### src/rtl/instruction_encoder.sv
// Packs R/I/J instruction fields into 32-bit words and streams them into instruction memory.
// Each accepted field set goes IDLE -> ENCODE -> WRITE, so the write strobe comes two cycles after acceptance.
module instruction_encoder #(
  parameter int          MEM_DEPTH = 64,
  parameter logic [31:0] BASE_ADDR = 32'h0040_0000
) (
  input  logic        clk,
  input  logic        reset,
  input  logic        start,
  input  logic        in_valid,
  output logic        in_ready,
  input  logic [1:0]  fmt,
  input  logic [5:0]  opcode,
  input  logic [4:0]  rs,
  input  logic [4:0]  rt,
  input  logic [4:0]  rd,
  input  logic [4:0]  shamt,
  input  logic [5:0]  funct,
  input  logic [15:0] immediate_data,
  input  logic [25:0] jump_target,
  output logic        mem_wr_en,
  output logic [31:0] mem_addr,
  output logic [31:0] mem_wdata,
  output logic [8:0]  instr_count,
  output logic        full,
  output logic        err_fmt
);

  localparam logic [8:0] DEPTH_COUNT = 9'(MEM_DEPTH);
  localparam logic [1:0] FMT_R       = 2'b00;
  localparam logic [1:0] FMT_I       = 2'b01;
  localparam logic [1:0] FMT_J       = 2'b10;
  localparam logic [1:0] FMT_ILLEGAL = 2'b11;

  typedef enum logic [1:0] {
    IDLE,
    ENCODE,
    WRITE,
    FULL
  } state_t;

  state_t      r_state;
  state_t      w_nextState;

  logic [1:0]  r_fmt;
  logic [5:0]  r_opcode;
  logic [4:0]  r_rs;
  logic [4:0]  r_rt;
  logic [4:0]  r_rd;
  logic [4:0]  r_shamt;
  logic [5:0]  r_funct;
  logic [15:0] r_imm;
  logic [25:0] r_target;

  logic [31:0] r_wdata;
  logic [31:0] r_addr;
  logic [8:0]  r_count;

  logic        w_accept;
  logic        w_legal;
  logic        w_latchWord;
  logic [8:0]  w_countInc;
  logic [31:0] w_encoded;
  logic [31:0] w_slotAddr;

  assign in_ready    = (r_state == IDLE) && !start;
  assign w_accept    = in_valid && in_ready;
  assign w_legal     = (r_fmt != FMT_ILLEGAL);
  assign w_latchWord = (r_state == ENCODE) && w_legal && !start;
  assign w_countInc  = r_count + 9'd1;
  assign w_slotAddr  = BASE_ADDR + {21'd0, r_count, 2'b00};

  // Start is a synchronous abort: it suppresses every strobe in the cycle it is seen.
  assign mem_wr_en   = (r_state == WRITE) && !start;
  assign err_fmt     = (r_state == ENCODE) && !w_legal && !start;
  assign full        = (r_state == FULL);
  assign mem_wdata   = r_wdata;
  assign mem_addr    = r_addr;
  assign instr_count = r_count;

  always_comb begin
    w_encoded = 32'd0;
    case (r_fmt)
      FMT_R:   w_encoded = {r_opcode, r_rs, r_rt, r_rd, r_shamt, r_funct};
      FMT_I:   w_encoded = {r_opcode, r_rs, r_rt, r_imm};
      FMT_J:   w_encoded = {r_opcode, r_target};
      default: w_encoded = 32'd0;
    endcase
  end

  always_comb begin
    w_nextState = r_state;
    case (r_state)
      IDLE:    if (w_accept) w_nextState = ENCODE;
      ENCODE:  w_nextState = w_legal ? WRITE : IDLE;
      WRITE:   w_nextState = (w_countInc == DEPTH_COUNT) ? FULL : IDLE;
      FULL:    w_nextState = FULL;
      default: w_nextState = IDLE;
    endcase
    if (start) w_nextState = IDLE;
  end

  always_ff @(posedge clk or posedge reset) begin
    if (reset) r_state <= IDLE;
    else       r_state <= w_nextState;
  end

  always_ff @(posedge clk or posedge reset) begin
    if (reset) begin
      r_fmt    <= 2'b00;
      r_opcode <= 6'd0;
      r_rs     <= 5'd0;
      r_rt     <= 5'd0;
      r_rd     <= 5'd0;
      r_shamt  <= 5'd0;
      r_funct  <= 6'd0;
      r_imm    <= 16'd0;
      r_target <= 26'd0;
    end else if (w_accept) begin
      r_fmt    <= fmt;
      r_opcode <= opcode;
      r_rs     <= rs;
      r_rt     <= rt;
      r_rd     <= rd;
      r_shamt  <= shamt;
      r_funct  <= funct;
      r_imm    <= immediate_data;
      r_target <= jump_target;
    end
  end

  // Word and address are captured together so both stay frozen after the write.
  always_ff @(posedge clk or posedge reset) begin
    if (reset) begin
      r_wdata <= 32'd0;
      r_addr  <= BASE_ADDR;
    end else if (w_latchWord) begin
      r_wdata <= w_encoded;
      r_addr  <= w_slotAddr;
    end
  end

  always_ff @(posedge clk or posedge reset) begin
    if (reset)                   r_count <= 9'd0;
    else if (start)              r_count <= 9'd0;
    else if (r_state == WRITE)   r_count <= w_countInc;
  end

endmodule

### config.mk
export PLATFORM = ihp-sg13g2
export DESIGN_NAME = instruction_encoder
export DESIGN_NICKNAME = d
export VERILOG_FILES = /design/src/rtl/instruction_encoder.sv
export SDC_FILE = /design/constraint.sdc
export NUM_CORES = 1
export LEC_CHECK = 0
export BUFFER_PORTS_ARGS = -buffer_cell sg13g2_buf_2
export CORE_UTILIZATION = 55
export CTS_BUF_LIST = sg13g2_buf_4 sg13g2_buf_8 sg13g2_buf_16
export CTS_CLUSTER_SIZE = 5
export DETAILED_ROUTE_END_ITERATION = 16
export PLACE_DENSITY = 0.84
export SLEW_MARGIN = 20
export SYNTH_ARGS = -nofsm -noshare
export SYNTH_HDL_FRONTEND = slang
export SYNTH_SLANG_ARGS = --single-unit
### constraint.sdc
create_clock -name clk -period 8.15 [get_ports clk]
set_input_delay 2.0375 -clock clk [delete_from_list [all_inputs] [get_ports clk]]
set_output_delay 2.0375 -clock clk [all_outputs]
set_load 0.05 [all_outputs]
**Word-level counts from Yosys, hierarchy flattened**

Index checks and enable logic that the tools add are counted.

- Add/subtract/negate cells: 2
- Multiply operators: 0
- Div/mod/pow operators: 0
- $lt $le $gt $ge: 0
- Eq/ne operators: 8
- Shifts and indexed selects: 0
- Mux-type cells: 8
- Bitwise operators: 0
- Reduce and logical (&&, ||, !) cells: 12

Operator list:

| cell | count |
|---|---|
| $pmux 32 s3 | 1 |
| $add 23x11->24 const A | 1 |
| $mux 9 | 2 |
| $add 9x1->9 const B | 1 |
| $eq 9x7->1 const B | 1 |
| $mux 2 | 4 |
| $pmux 2 s4 | 1 |
| $logic_and 1x1->1 | 7 |
| $eq 2x2->1 const B | 3 |
| $eq 2x1->1 const B | 2 |
| $logic_not 2->1 | 2 |
| $ne 3x3->1 const B | 1 |
| $logic_not 1->1 | 2 |
| $ne 2x2->1 const B | 1 |
| $reduce_bool 2->1 | 1 |

- Flip-flop bits (word level): 151
- Bits in latches: 0
- Memory bits (writable): 0
- Memory bits (read-only): 0
- Output and inout bits: 77
- Memories kept: 0

**Depth between registers and ports, before layout**

Gate-level depths: netlist of run 1.

- Depth after elaboration: 6
- Depth in mapped cells: 7

**Worst setup path before layout of run 1**

OpenSTA, ideal clock, no wires.

- Kind: input to output
- From: input port start
- To: output port mem_wr_en
- Data arrival time: 2.513 ns
- Required time: 6.113 ns
- Path slack: 3.600 ns
- Cell stages on the path: 2
- Buffers on the path: 1
- Path through: buf_1 > nor2_1

- Cells in the longest elaborated chain, start to end: 2

Ends and longest elaborated chain:

| element | RTL line | source |
|---|---|---|
| start, declared | 9 | `input logic start,` |
| $logic_not 1->1 | 74 | `assign mem_wr_en = (r_state == WRITE) && !start;` |
| $logic_and 1x1->1 | 74 |  |
| end, declared | 21 | `output logic mem_wr_en,` |

No other way between the ends.

**Final worst setup path of run 1**

- From: input port start
- To: output port err_fmt

- Cells in the longest elaborated chain, start to end: 2

Ends and longest elaborated chain:

| element | RTL line | source |
|---|---|---|
| $logic_not 1->1 | 75 | `assign err_fmt = (r_state == ENCODE) && !w_legal && !start;` |
| $logic_and 1x1->1 | 75 |  |
| end, declared | 26 | `output logic err_fmt` |

No other way between the ends.

==> results of run 1 <==
-- metrics by stage --
step	instance area [um^2]	total power [W]	hold slack [ns]	std cells	setup slack [ns]
final	12490	0.002135	0.2860	634	3.573
after global routing	12490	0.002212	0.3023	634	3.560
after CTS	12490	0.002142	0.2884	634	3.577
after detailed placement	11290	0.001493	0.2779	585	3.581
after global placement	11290	0.001480	0.2725	585	3.605
after floorplan	10350	0.001386	0.2980	451	3.600
-- placed cells by master (no fill, tap or decap) --
cell type    n
buf_2      133
dfrbpq_1   128
mux2_1     106
buf_1       52
nand2_1     33
buf_4       33
o21ai_1     27
tielo       22
a22oi_1     18
buf_16      16
nor2_1      13
and3_1       9
a21oi_1      9
xnor2_1      5
inv_1        4
xor2_1       4
nand3_1      3
nor4_1       3
and2_1       3
nor2_2       2
nand4_1      2
nor3_1       2
nor3_2       1
nand2_2      1
nor2b_2      1
nand2b_1     1
and4_1       1
inv_2        1
tiehi        1
-- registers in the layout, summed over array words and instances, names as in the netlist --
register and count:
r_state 2, r_fmt 2, mem_addr 9, r_rt 5, r_opcode 6, r_rd 5, r_target 26, r_imm 16
r_shamt 5, instr_count 9, r_rs 5, r_funct 6, mem_wdata 32
-- path summary, 6_finish.rpt --
check | from | end | slack, ns | cells past startpoint
hold reg to reg | mem_wdata[21] | mem_wdata[21] | 0.29 | 2
max in group asynchronous | reset | mem_wdata[0] | 5.25 | 7
setup reg to reg | r_state[0] | r_funct[4] | 6.38 | 7
hold / removal | mem_wdata[21] | mem_wdata[21] | 0.29 | 2
min in group asynchronous | reset | instr_count[8] | 1.83 | 2
setup / recovery | start | err_fmt | 3.57 | 4
-- power by group through the flow --
stage	clock network, W	registers (W)	logic (W)
after floorplan	0	0.00122	0.000170
after global placement	0	0.00111	0.000371
after detailed placement	0	0.00111	0.000379
after CTS	0.000653	0.00111	0.000382
after global routing	0.000686	0.00112	0.000407
final	0.000651	0.00111	0.000380
-- logic make-up (layout without fill, tap and decap cells) --
logic type                Yosys count  count (layout)  share of synthesized area [%]
AOI/OAI and AO/OA                  54              54                          5.118
xor gates and xnor gates            9               9                          1.281
buffers and inverters              56             239                          6.620
DFF                               128             128                          61.50
muxes                             106             106                          18.86
other                               2              23                         0.1424
and+or+nand+nor                    75              75                          6.477
-- cell type report --
cell class	instances	area, um^2	share of cell area [%]
flip-flops and latches	128	6271	50.20
tie cells	23	166.9	1.336
multi-input cells	244	3237	25.91
clock buffers	49	1205	9.644
inverters	5	29.03	0.2324
repair buffers	185	1584	12.68
-- critical path, stage by stage --
cell    delay, ns
buf_2        0.10
nor2_2       0.07
and4_1       0.17
buf_2        0.15
-- per-layer routing --
metal	global-route usage (%)	vias to the layer above	wire (um)
Metal5	0	-	12
Metal4	0	2	207
Metal3	13.73	49	8413
Metal2	22.90	1726	10780
Metal1	-	1972	-
==> out/results.md, run 1 <==
Outcome
• run status: complete, but fails checks
• violated checks: fanout limit

Clocking
• clock latency reported for the late side of the worst-skew pair: 0.55 ns
• hold bufs inserted after CTS: 0
• master cell of the clock root buffer: buf_4
• number of buffers on the longest clock path: 3
• post-cts resize count: 0
• number of clock sinks seen by CTS: 128
• number of buffers inserted by post-CTS setup repair: 0
• number of buffers added by the clock tree synthesis step: 49
• clk slew on worst S/H paths: 0.03 ns
• H-tree lvl count: 5
• CTS tree: built

GRT
• largest net degree at the start of global routing: 17
• initial antenna violation count: 0
• total global routing overflow: 0
• global-route usage over all layers: 8.918%
• global-route wire length before repair: 29200 um
• vias in the first global route: 4065

Detailed routing
• per-cell routed wire length: 30.62 um
• drc violations: 0
• detailed-route via count: 3749
• detail-routed via count per cell: 5.913
• Final ANT Viol Nets: 0
• detailed-router iteration count before antenna repair: 4
• 1st-iter DRT viols: 135
• total detailed-routing wirelength: 19410 um

Setup path
• sort of element at the start of the critical path: input port
• CP required: 6.11 ns
• critical path peak fanout: 8
• Critical Path AT: 2.54 ns
• path type of the worst setup path: in -> out
• category of the worst setup path capture point: primary output

Logic synthesis
• library cell with the largest summed area after synthesis: dfrbpq_1
• Yosys warnings: 1
• leading post-synthesis cells by cell area: dfrbpq_1 61%, mux2_1 19%, o21ai_1 2.4%
• most instantiated cells after synthesis: 128 x dfrbpq_1, 106 x mux2_1, 33 x nand2_1
• number of synthesized register bits: 128
• Avg Inst Size Synth: 23.71 um^2
• Synth Cell Area: 0.01020 mm^2
• main flop type after synthesis: dfrbpq_1
• number of distinct library cells after synthesis: 30
• Synth top area share: 61.50%
• Cells after Synth: 430
• most frequent cell after synthesis: dfrbpq_1
• share of synthesized area occupied by flip-flops and latches: 61.50%

Layout
• Area growth syn-to-layout: 22.51%
• count of antenna diodes in the layout: 0
• final cell utilization of the core: 69.51%
• proportion of layout cells with a drive suffix above 1: 29.65%
• net count of the finished layout: 716
• filler instances: 776

Floorplan
• core area: 0.01797 mm^2
• overall die height: 171.2 um
• Die Wd: 171.2 um
• floorplan row count: 35
• starting utilization of the core area: 56.74%
• number of well taps: 0
• Top Ports: 157
• die area: 0.02930 mm^2

STA
• final hold violation count: 0
• final number of max-transition violations: 0
• accumulated negative setup slack: 0 ns
• clock period minus worst slack: 4.577 ns
• number of max-fanout violations in the final report: 1
• setup repair after global routing missed its margin: false
• final worst-path cycle share: 56.16%
• Post-Route Skew: 0.007620 ns
• f_max: 0.2185 GHz
• Worst-Margin Slew: 0.3339 ns
• Relative slew margins: 86.68%
• final number of setup-violating endpoints: 0

Placement
• quantity of I/O buffers inserted on ports: 133
• DP HPWL: 14480 um
• final weighted congestion in routability-driven placement: 0.5139

Pwr
• power per standard cell area: 170.9 mW/mm^2
• part of the power in combinational logic: 17.8%
• net switching power of the design: 0.0005000 W
• peak supply drop: 2.384 mV
• Int Pwr: 0.001635 W
• part of the power in registers: 51.8%
• leakage power figure: 445.3 nW
• net switching share of the total power: 23.42%
• clock power share: 30.5%

Job
• max cap viols: 0

Hold path
• Tightest Hold Check Type: reg -> reg

Note: power is estimated with default switching activity, not from simulation.
==> inputs of run 2 (changes only) <==
Settings changed: CORE_UTILIZATION 55 to 53, PLACE_DENSITY 0.84 to 0.82.
Clock period 8.15 ns to 4.64 ns, I/O delays scaled along.
==> out/results.md, run 2 (same netlist as run 1, synthesis figures left out) <==
Setup path
• Critical Path AT: 1.64 ns, -0.90 ns
• critical path peak fanout: 7, -1
• sort of element at the start of the critical path: input port
• kind of cell adding the most delay to the critical path: buffers and inverters
• register-to-register path setup slack: 2.97 ns, -3.41 ns
• Crit path depth: 4, unchanged
• CP required: 3.48 ns, -2.63 ns
• cell depth of the worst flop-to-flop path: 7, unchanged
• path type of the worst setup path: in -> out
• critical path's most frequent cell: buf_2
• Critical Path, Cell by Cell: buf_2 > nor2_2 > and4_1 > buf_2
• worst stage delay on the critical path: 0.16 ns, about the same
• reg-to-reg critical path startpoint: r_state[0]
• number of buffer and inverter instances along the worst setup path: 2, unchanged
• reg2reg end: r_rt[3]
• slowest cell on the critical path: and4_1
• category of the worst setup path capture point: primary output

GRT
• global-route wire length before repair: 28840 um, -1.2%
• total global routing overflow: 0, unchanged
• global-route usage over all layers: 8.423%, -0.49 points
• largest net degree at the start of global routing: 17, unchanged
• Metal2 Use GR: 21.32%, -1.6 points
• Most Used Layer, Global Route: Metal2
• Metal3 Use GR: 13.29%, -0.44 points
• global routing usage on Metal4: 0%, unchanged
• initial antenna violation count: 0, unchanged
• vias in the first global route: 4030, -0.86%

Pwr
• power per standard cell area: 298.1 mW/mm^2, +74%
• clock power share: 30.3%, -0.2 points
• leakage power figure: 489.5 nW, +9.9%
• part of the power in combinational logic: 17.8%, about the same
• net switching share of the total power: 22.92%, -0.50 points
• peak supply drop: 5.216 mV, +120%
• net switching power of the design: 0.0008543 W, +71%
• part of the power in registers: 51.9%, about the same
• Int Pwr: 0.002873 W, +76%

Layout
• top library cells by usage in the layout, fill and taps aside: 133 x buf_2, 128 x dfrbpq_1, 106 x mux2_1, 54 x buf_1
• commonest non-fill, non-tap cell in the layout: buf_2
• proportion of layout cells with a drive suffix above 1: 29.56%, -0.093 points
• Largest register FFs: 32, unchanged
• net count of the finished layout: 718, +0.28%
• final cell utilization of the core: 66.48%, -3.0 points
• count of antenna diodes in the layout: 0, unchanged
• Area growth syn-to-layout: 22.65%

Detailed routing
• detail-routed via count per cell: 5.796, -2.0%
• detailed-router iteration count before antenna repair: 4, unchanged
• detailed-route via count: 3686, -1.7%
• drc violations: 0, unchanged
• total detailed-routing wirelength: 18530 um, -4.6%
• 1st-iter DRT viols: 187, +39%
• Final ANT Viol Nets: 0, unchanged
• per-cell routed wire length: 29.13 um, -4.9%

Clocking
• clk slew on worst S/H paths: 0.03 ns, about the same
• post-cts resize count: 0, unchanged
• clock latency reported for the late side of the worst-skew pair: 0.55 ns, about the same
• CTS tree: built
• number of clock sinks seen by CTS: 128, unchanged
• H-tree lvl count: 5, unchanged
• hold bufs inserted after CTS: 0, unchanged
• number of buffers inserted by post-CTS setup repair: 0, unchanged
• number of buffers on the longest clock path: 3, unchanged
• number of buffers added by the clock tree synthesis step: 49, unchanged
• master cell of the clock root buffer: buf_4

Job
• max cap viols: 0, unchanged

STA
• Post-Route Skew: 0.005558 ns, -0.002062 ns
• f_max: 0.3567 GHz
• final number of setup-violating endpoints: 0, unchanged
• final number of max-transition violations: 0, unchanged
• setup repair after global routing missed its margin: false
• Worst-Margin Slew: 0.3358 ns, +0.001921 ns
• accumulated negative setup slack: 0 ns, unchanged
• final hold violation count: 0, unchanged
• Final WS setup: 1.836 ns, -1.737 ns
• clock period minus worst slack: 2.804 ns
• Relative slew margins: 86.61%, about the same
• final worst-path cycle share: 60.42%
• number of max-fanout violations in the final report: 1, unchanged

Floorplan
• core area: 0.01881 mm^2, +4.7%
• Top Ports: 157, unchanged
• Die Wd: 173.7 um, +1.5%
• starting utilization of the core area: 54.21%, -2.5 points
• floorplan row count: 36, +2.9%
• number of well taps: 0, unchanged
• die area: 0.03017 mm^2, +3.0%
• overall die height: 173.7 um, +1.5%

Outcome
• violated checks: fanout limit
• run status: complete, but fails checks

Placement
• DP HPWL: 14310 um, -1.2%
• worst slack at placement: 1.841 ns, -1.740 ns
• final weighted congestion in routability-driven placement: 0.5385, +4.8%
• quantity of I/O buffers inserted on ports: 133, unchanged

Hold path
• Tightest Hold Check Type: reg -> reg
• Worst Min Path Start: mem_wdata[14]
• sink of the worst hold path: mem_wdata[14]
• number of cells on the worst hold path: 2, unchanged

-- run 2: per-stage QoR --
stage | instance area [um^2] | hold WS [ns] | std cells | power (W)
finish | 12510 | 0.2824 | 636 | 0.003728
global route | 12510 | 0.2984 | 636 | 0.003864
CTS | 12510 | 0.2855 | 636 | 0.003747
detailed placement | 11300 | 0.2762 | 587 | 0.002619
global placement | 11300 | 0.2736 | 587 | 0.002599
floorplan | 10350 | 0.2980 | 451 | 0.002434
-- run 2: worst max-delay path by stage --
stage / to / slack, ns / start
final: err_fmt / 1.84 / start
after floorplan: instr_count[0] / 1.08 / reset
after detailed placement: err_fmt / 1.84 / start
after global placement: err_fmt / 1.84 / start
after global routing: err_fmt / 1.81 / start
after CTS: err_fmt / 1.84 / start
-- run 2: area by class of cell --
cell class | count | area [um^2]
Fill cell | 873 | 6305
Clock buffer | 49 | 1205
Multi-Input combinational cell | 244 | 3237
Sequential cell | 128 | 6271
Timing Repair Buffer | 187 | 1598
Inverter | 5 | 29.03
Tie cell | 23 | 166.9
-- run 2: tightest hold or removal path: stages (launching register included) --
cell and delay, ns:
dfrbpq_1 0.18, nand2_1 0.04, o21ai_1 0.04
-- run 2: routing by layer --
layer	wire length (um)	vias up	share of wire [%]
Metal1	-	1972	-
Metal2	9952	1675	54
Metal3	8413	39	45
Metal4	162	0	0.87
Metal5	0	-	0
-- run 2: power by group through the flow --
| stage | Sequential [W] | Combinational [W] | Clock (W) |
|---|---|---|---|
| after detailed placement | 0.00195 | 0.000666 | 0 |
| after floorplan | 0.00214 | 0.000299 | 0 |
| after global routing | 0.00196 | 0.000709 | 0.00120 |
| after global placement | 0.00194 | 0.000654 | 0 |
| final | 0.00194 | 0.000664 | 0.00113 |
| after CTS | 0.00194 | 0.000668 | 0.00114 |
==> inputs of run 3 (changes only) <==
Clock period 4.64 ns to 2.66 ns, I/O delays scaled along.
==> out/results.md, run 3 (same netlist as run 1, synthesis figures left out) <==
Outcome
• run status: complete, but fails checks
• violated checks: fanout limit

Detailed routing
• detailed-router iteration count before antenna repair: 4, unchanged
• length of routed wiring on Metal2: 10000 um, +0.51%
• detail-routed via count per cell: 5.827, +0.54%
• routed length on Metal3: 8541 um, +1.5%
• Metal4 WL: 215 um, +33%
• total detailed-routing wirelength: 18760 um, +1.3%
• drc violations: 0, unchanged
• Final ANT Viol Nets: 0, unchanged
• 1st-iter DRT viols: 117, -37%
• Max Used Layer: Metal4
• per-cell routed wire length: 29.50 um, +1.3%
• detailed-route via count: 3706, +0.54%

Clocking
• number of buffers inserted by post-CTS setup repair: 0, unchanged
• master cell of the clock root buffer: buf_4
• number of buffers added by the clock tree synthesis step: 49, unchanged
• number of buffers on the longest clock path: 3, unchanged
• H-tree lvl count: 5, unchanged
• post-cts resize count: 0, unchanged
• number of clock sinks seen by CTS: 128, unchanged
• clk slew on worst S/H paths: 0.03 ns, about the same
• hold bufs inserted after CTS: 0, unchanged
• CTS tree: built
• clock latency reported for the late side of the worst-skew pair: 0.56 ns, about the same

Setup path
• sort of element at the start of the critical path: register
• path type of the worst setup path: reg -> out
• category of the worst setup path capture point: primary output
• Critical Path AT: 1.42 ns, -0.22 ns
• critical path peak fanout: 7, unchanged
• CP required: 2.00 ns, -1.48 ns

Floorplan
• Top Ports: 157, unchanged
• overall die height: 173.7 um, unchanged
• die area: 0.03017 mm^2, unchanged
• number of well taps: 0, unchanged
• Die Wd: 173.7 um, unchanged
• core area: 0.01881 mm^2, unchanged
• floorplan row count: 36, unchanged
• starting utilization of the core area: 54.21%, unchanged

GRT
• vias in the first global route: 4089, +1.5%
• global-route wire length before repair: 29030 um, +0.65%
• initial antenna violation count: 0, unchanged
• largest net degree at the start of global routing: 17, unchanged
• global-route usage over all layers: 8.537%, +0.11 points
• total global routing overflow: 0, unchanged

Layout
• proportion of layout cells with a drive suffix above 1: 30.19%, +0.63 points
• Area growth syn-to-layout: 22.72%, about the same
• area of the multi-input gates: 0.003237 mm^2, unchanged
• top library cells by usage in the layout, fill and taps aside: 136 x buf_2, 128 x dfrbpq_1, 106 x mux2_1, 51 x buf_1
• final standard cell count with taps included and fillers excluded: 636, unchanged
• net count of the finished layout: 718, unchanged
• Design Area, Final: 0.01251 mm^2, about the same
• Register Area: 0.006271 mm^2, unchanged
• Largest register FFs: 32, unchanged
• filler instances: 854, -2.2%
• count of antenna diodes in the layout: 0, unchanged
• commonest non-fill, non-tap cell in the layout: buf_2

Placement
• cell count after placement: 587, unchanged
• quantity of I/O buffers inserted on ports: 133, unchanged
• worst slack at placement: 0.7340 ns, -1.107 ns
• final weighted congestion in routability-driven placement: 0.5477, +1.7%
• DP HPWL: 14460 um, +0.99%
• Area after DPL: 0.01131 mm^2, about the same

Job
• max cap viols: 0, unchanged

STA
• final number of max-transition violations: 0, unchanged
• final number of setup-violating endpoints: 0, unchanged
• number of max-fanout violations in the final report: 1, unchanged
• Post-Route Skew: 0.008401 ns, +0.002843 ns
• accumulated negative setup slack: 0 ns, unchanged
• final hold violation count: 0, unchanged
• final worst-path cycle share: 78.33%
• Final WS setup: 0.5766 ns, -1.260 ns
• f_max: 0.4800 GHz
• Worst-Margin Slew: 0.3387 ns, +0.002863 ns
• Relative slew margins: 86.49%, -0.11 points
• setup repair after global routing missed its margin: false
• clock period minus worst slack: 2.083 ns

Pwr
• power per standard cell area: 519.5 mW/mm^2, +74%
• total power draw: 0.006501 W, +74%
• peak supply drop: 3.056 mV, -41%
• leakage power figure: 493.3 nW, +0.78%

Hold path
• Tightest Hold Check Type: reg -> reg

## run 3: cell count changes in the layout (fill, tap and decap cells not counted)
cell	previous run	this run
buf_1	54	51
buf_2	133	136
inv_1	4	3
inv_2	1	2
## run 3: worst paths after layout
path                          startpoint            end  slack, ns  cells after the start
setup / recovery                r_fmt[1]        err_fmt       0.58                      3
hold / removal             mem_wdata[19]  mem_wdata[19]       0.28                      2
setup reg to reg                r_fmt[1]   mem_wdata[3]       1.07                      8
hold reg to reg            mem_wdata[19]  mem_wdata[19]       0.28                      2
max in group asynchronous          reset  mem_wdata[22]       1.62                      5
min in group asynchronous          reset    r_target[3]       0.39                      2
## run 3: critical path, cell delays in order (launching register included)
cell and delay (ns):
dfrbpq_1 0.28, buf_1 0.24, and4_1 0.20, buf_2 0.15
## run 3: per-layer routing
| metal | vias up | GRT usage [%] |
|---|---|---|
| Metal1 | 1985 | - |
| Metal2 | 1675 | 21.35 |
| Metal3 | 46 | 13.66 |
| Metal4 | 0 | 0 |
| Metal5 | - | 0 |
## run 3: report_power, final
group          total (W)  switching (W)  internal [W]
clock            0.00196       0.000605       0.00136
sequential       0.00338       0.000172       0.00321
combinational    0.00116       0.000712      0.000445
## run 3: area by class of cell
class                      count  share of cell area (%)
inverter                       5                  0.2465
multi-input combinational    244                   25.87
timing repair buffer         187                   12.82
tie                           23                   1.334
sequential                   128                   50.11
clock buffer                  49                   9.627
## run 3: per-stage QoR
step,utilization (%),hold WS [ns]
after global routing,66.52,0.2462
after CTS,66.52,0.2784
final,66.52,0.2842
after global placement,60.12,0.2731
after detailed placement,60.12,0.2770
after floorplan,-,0.2980
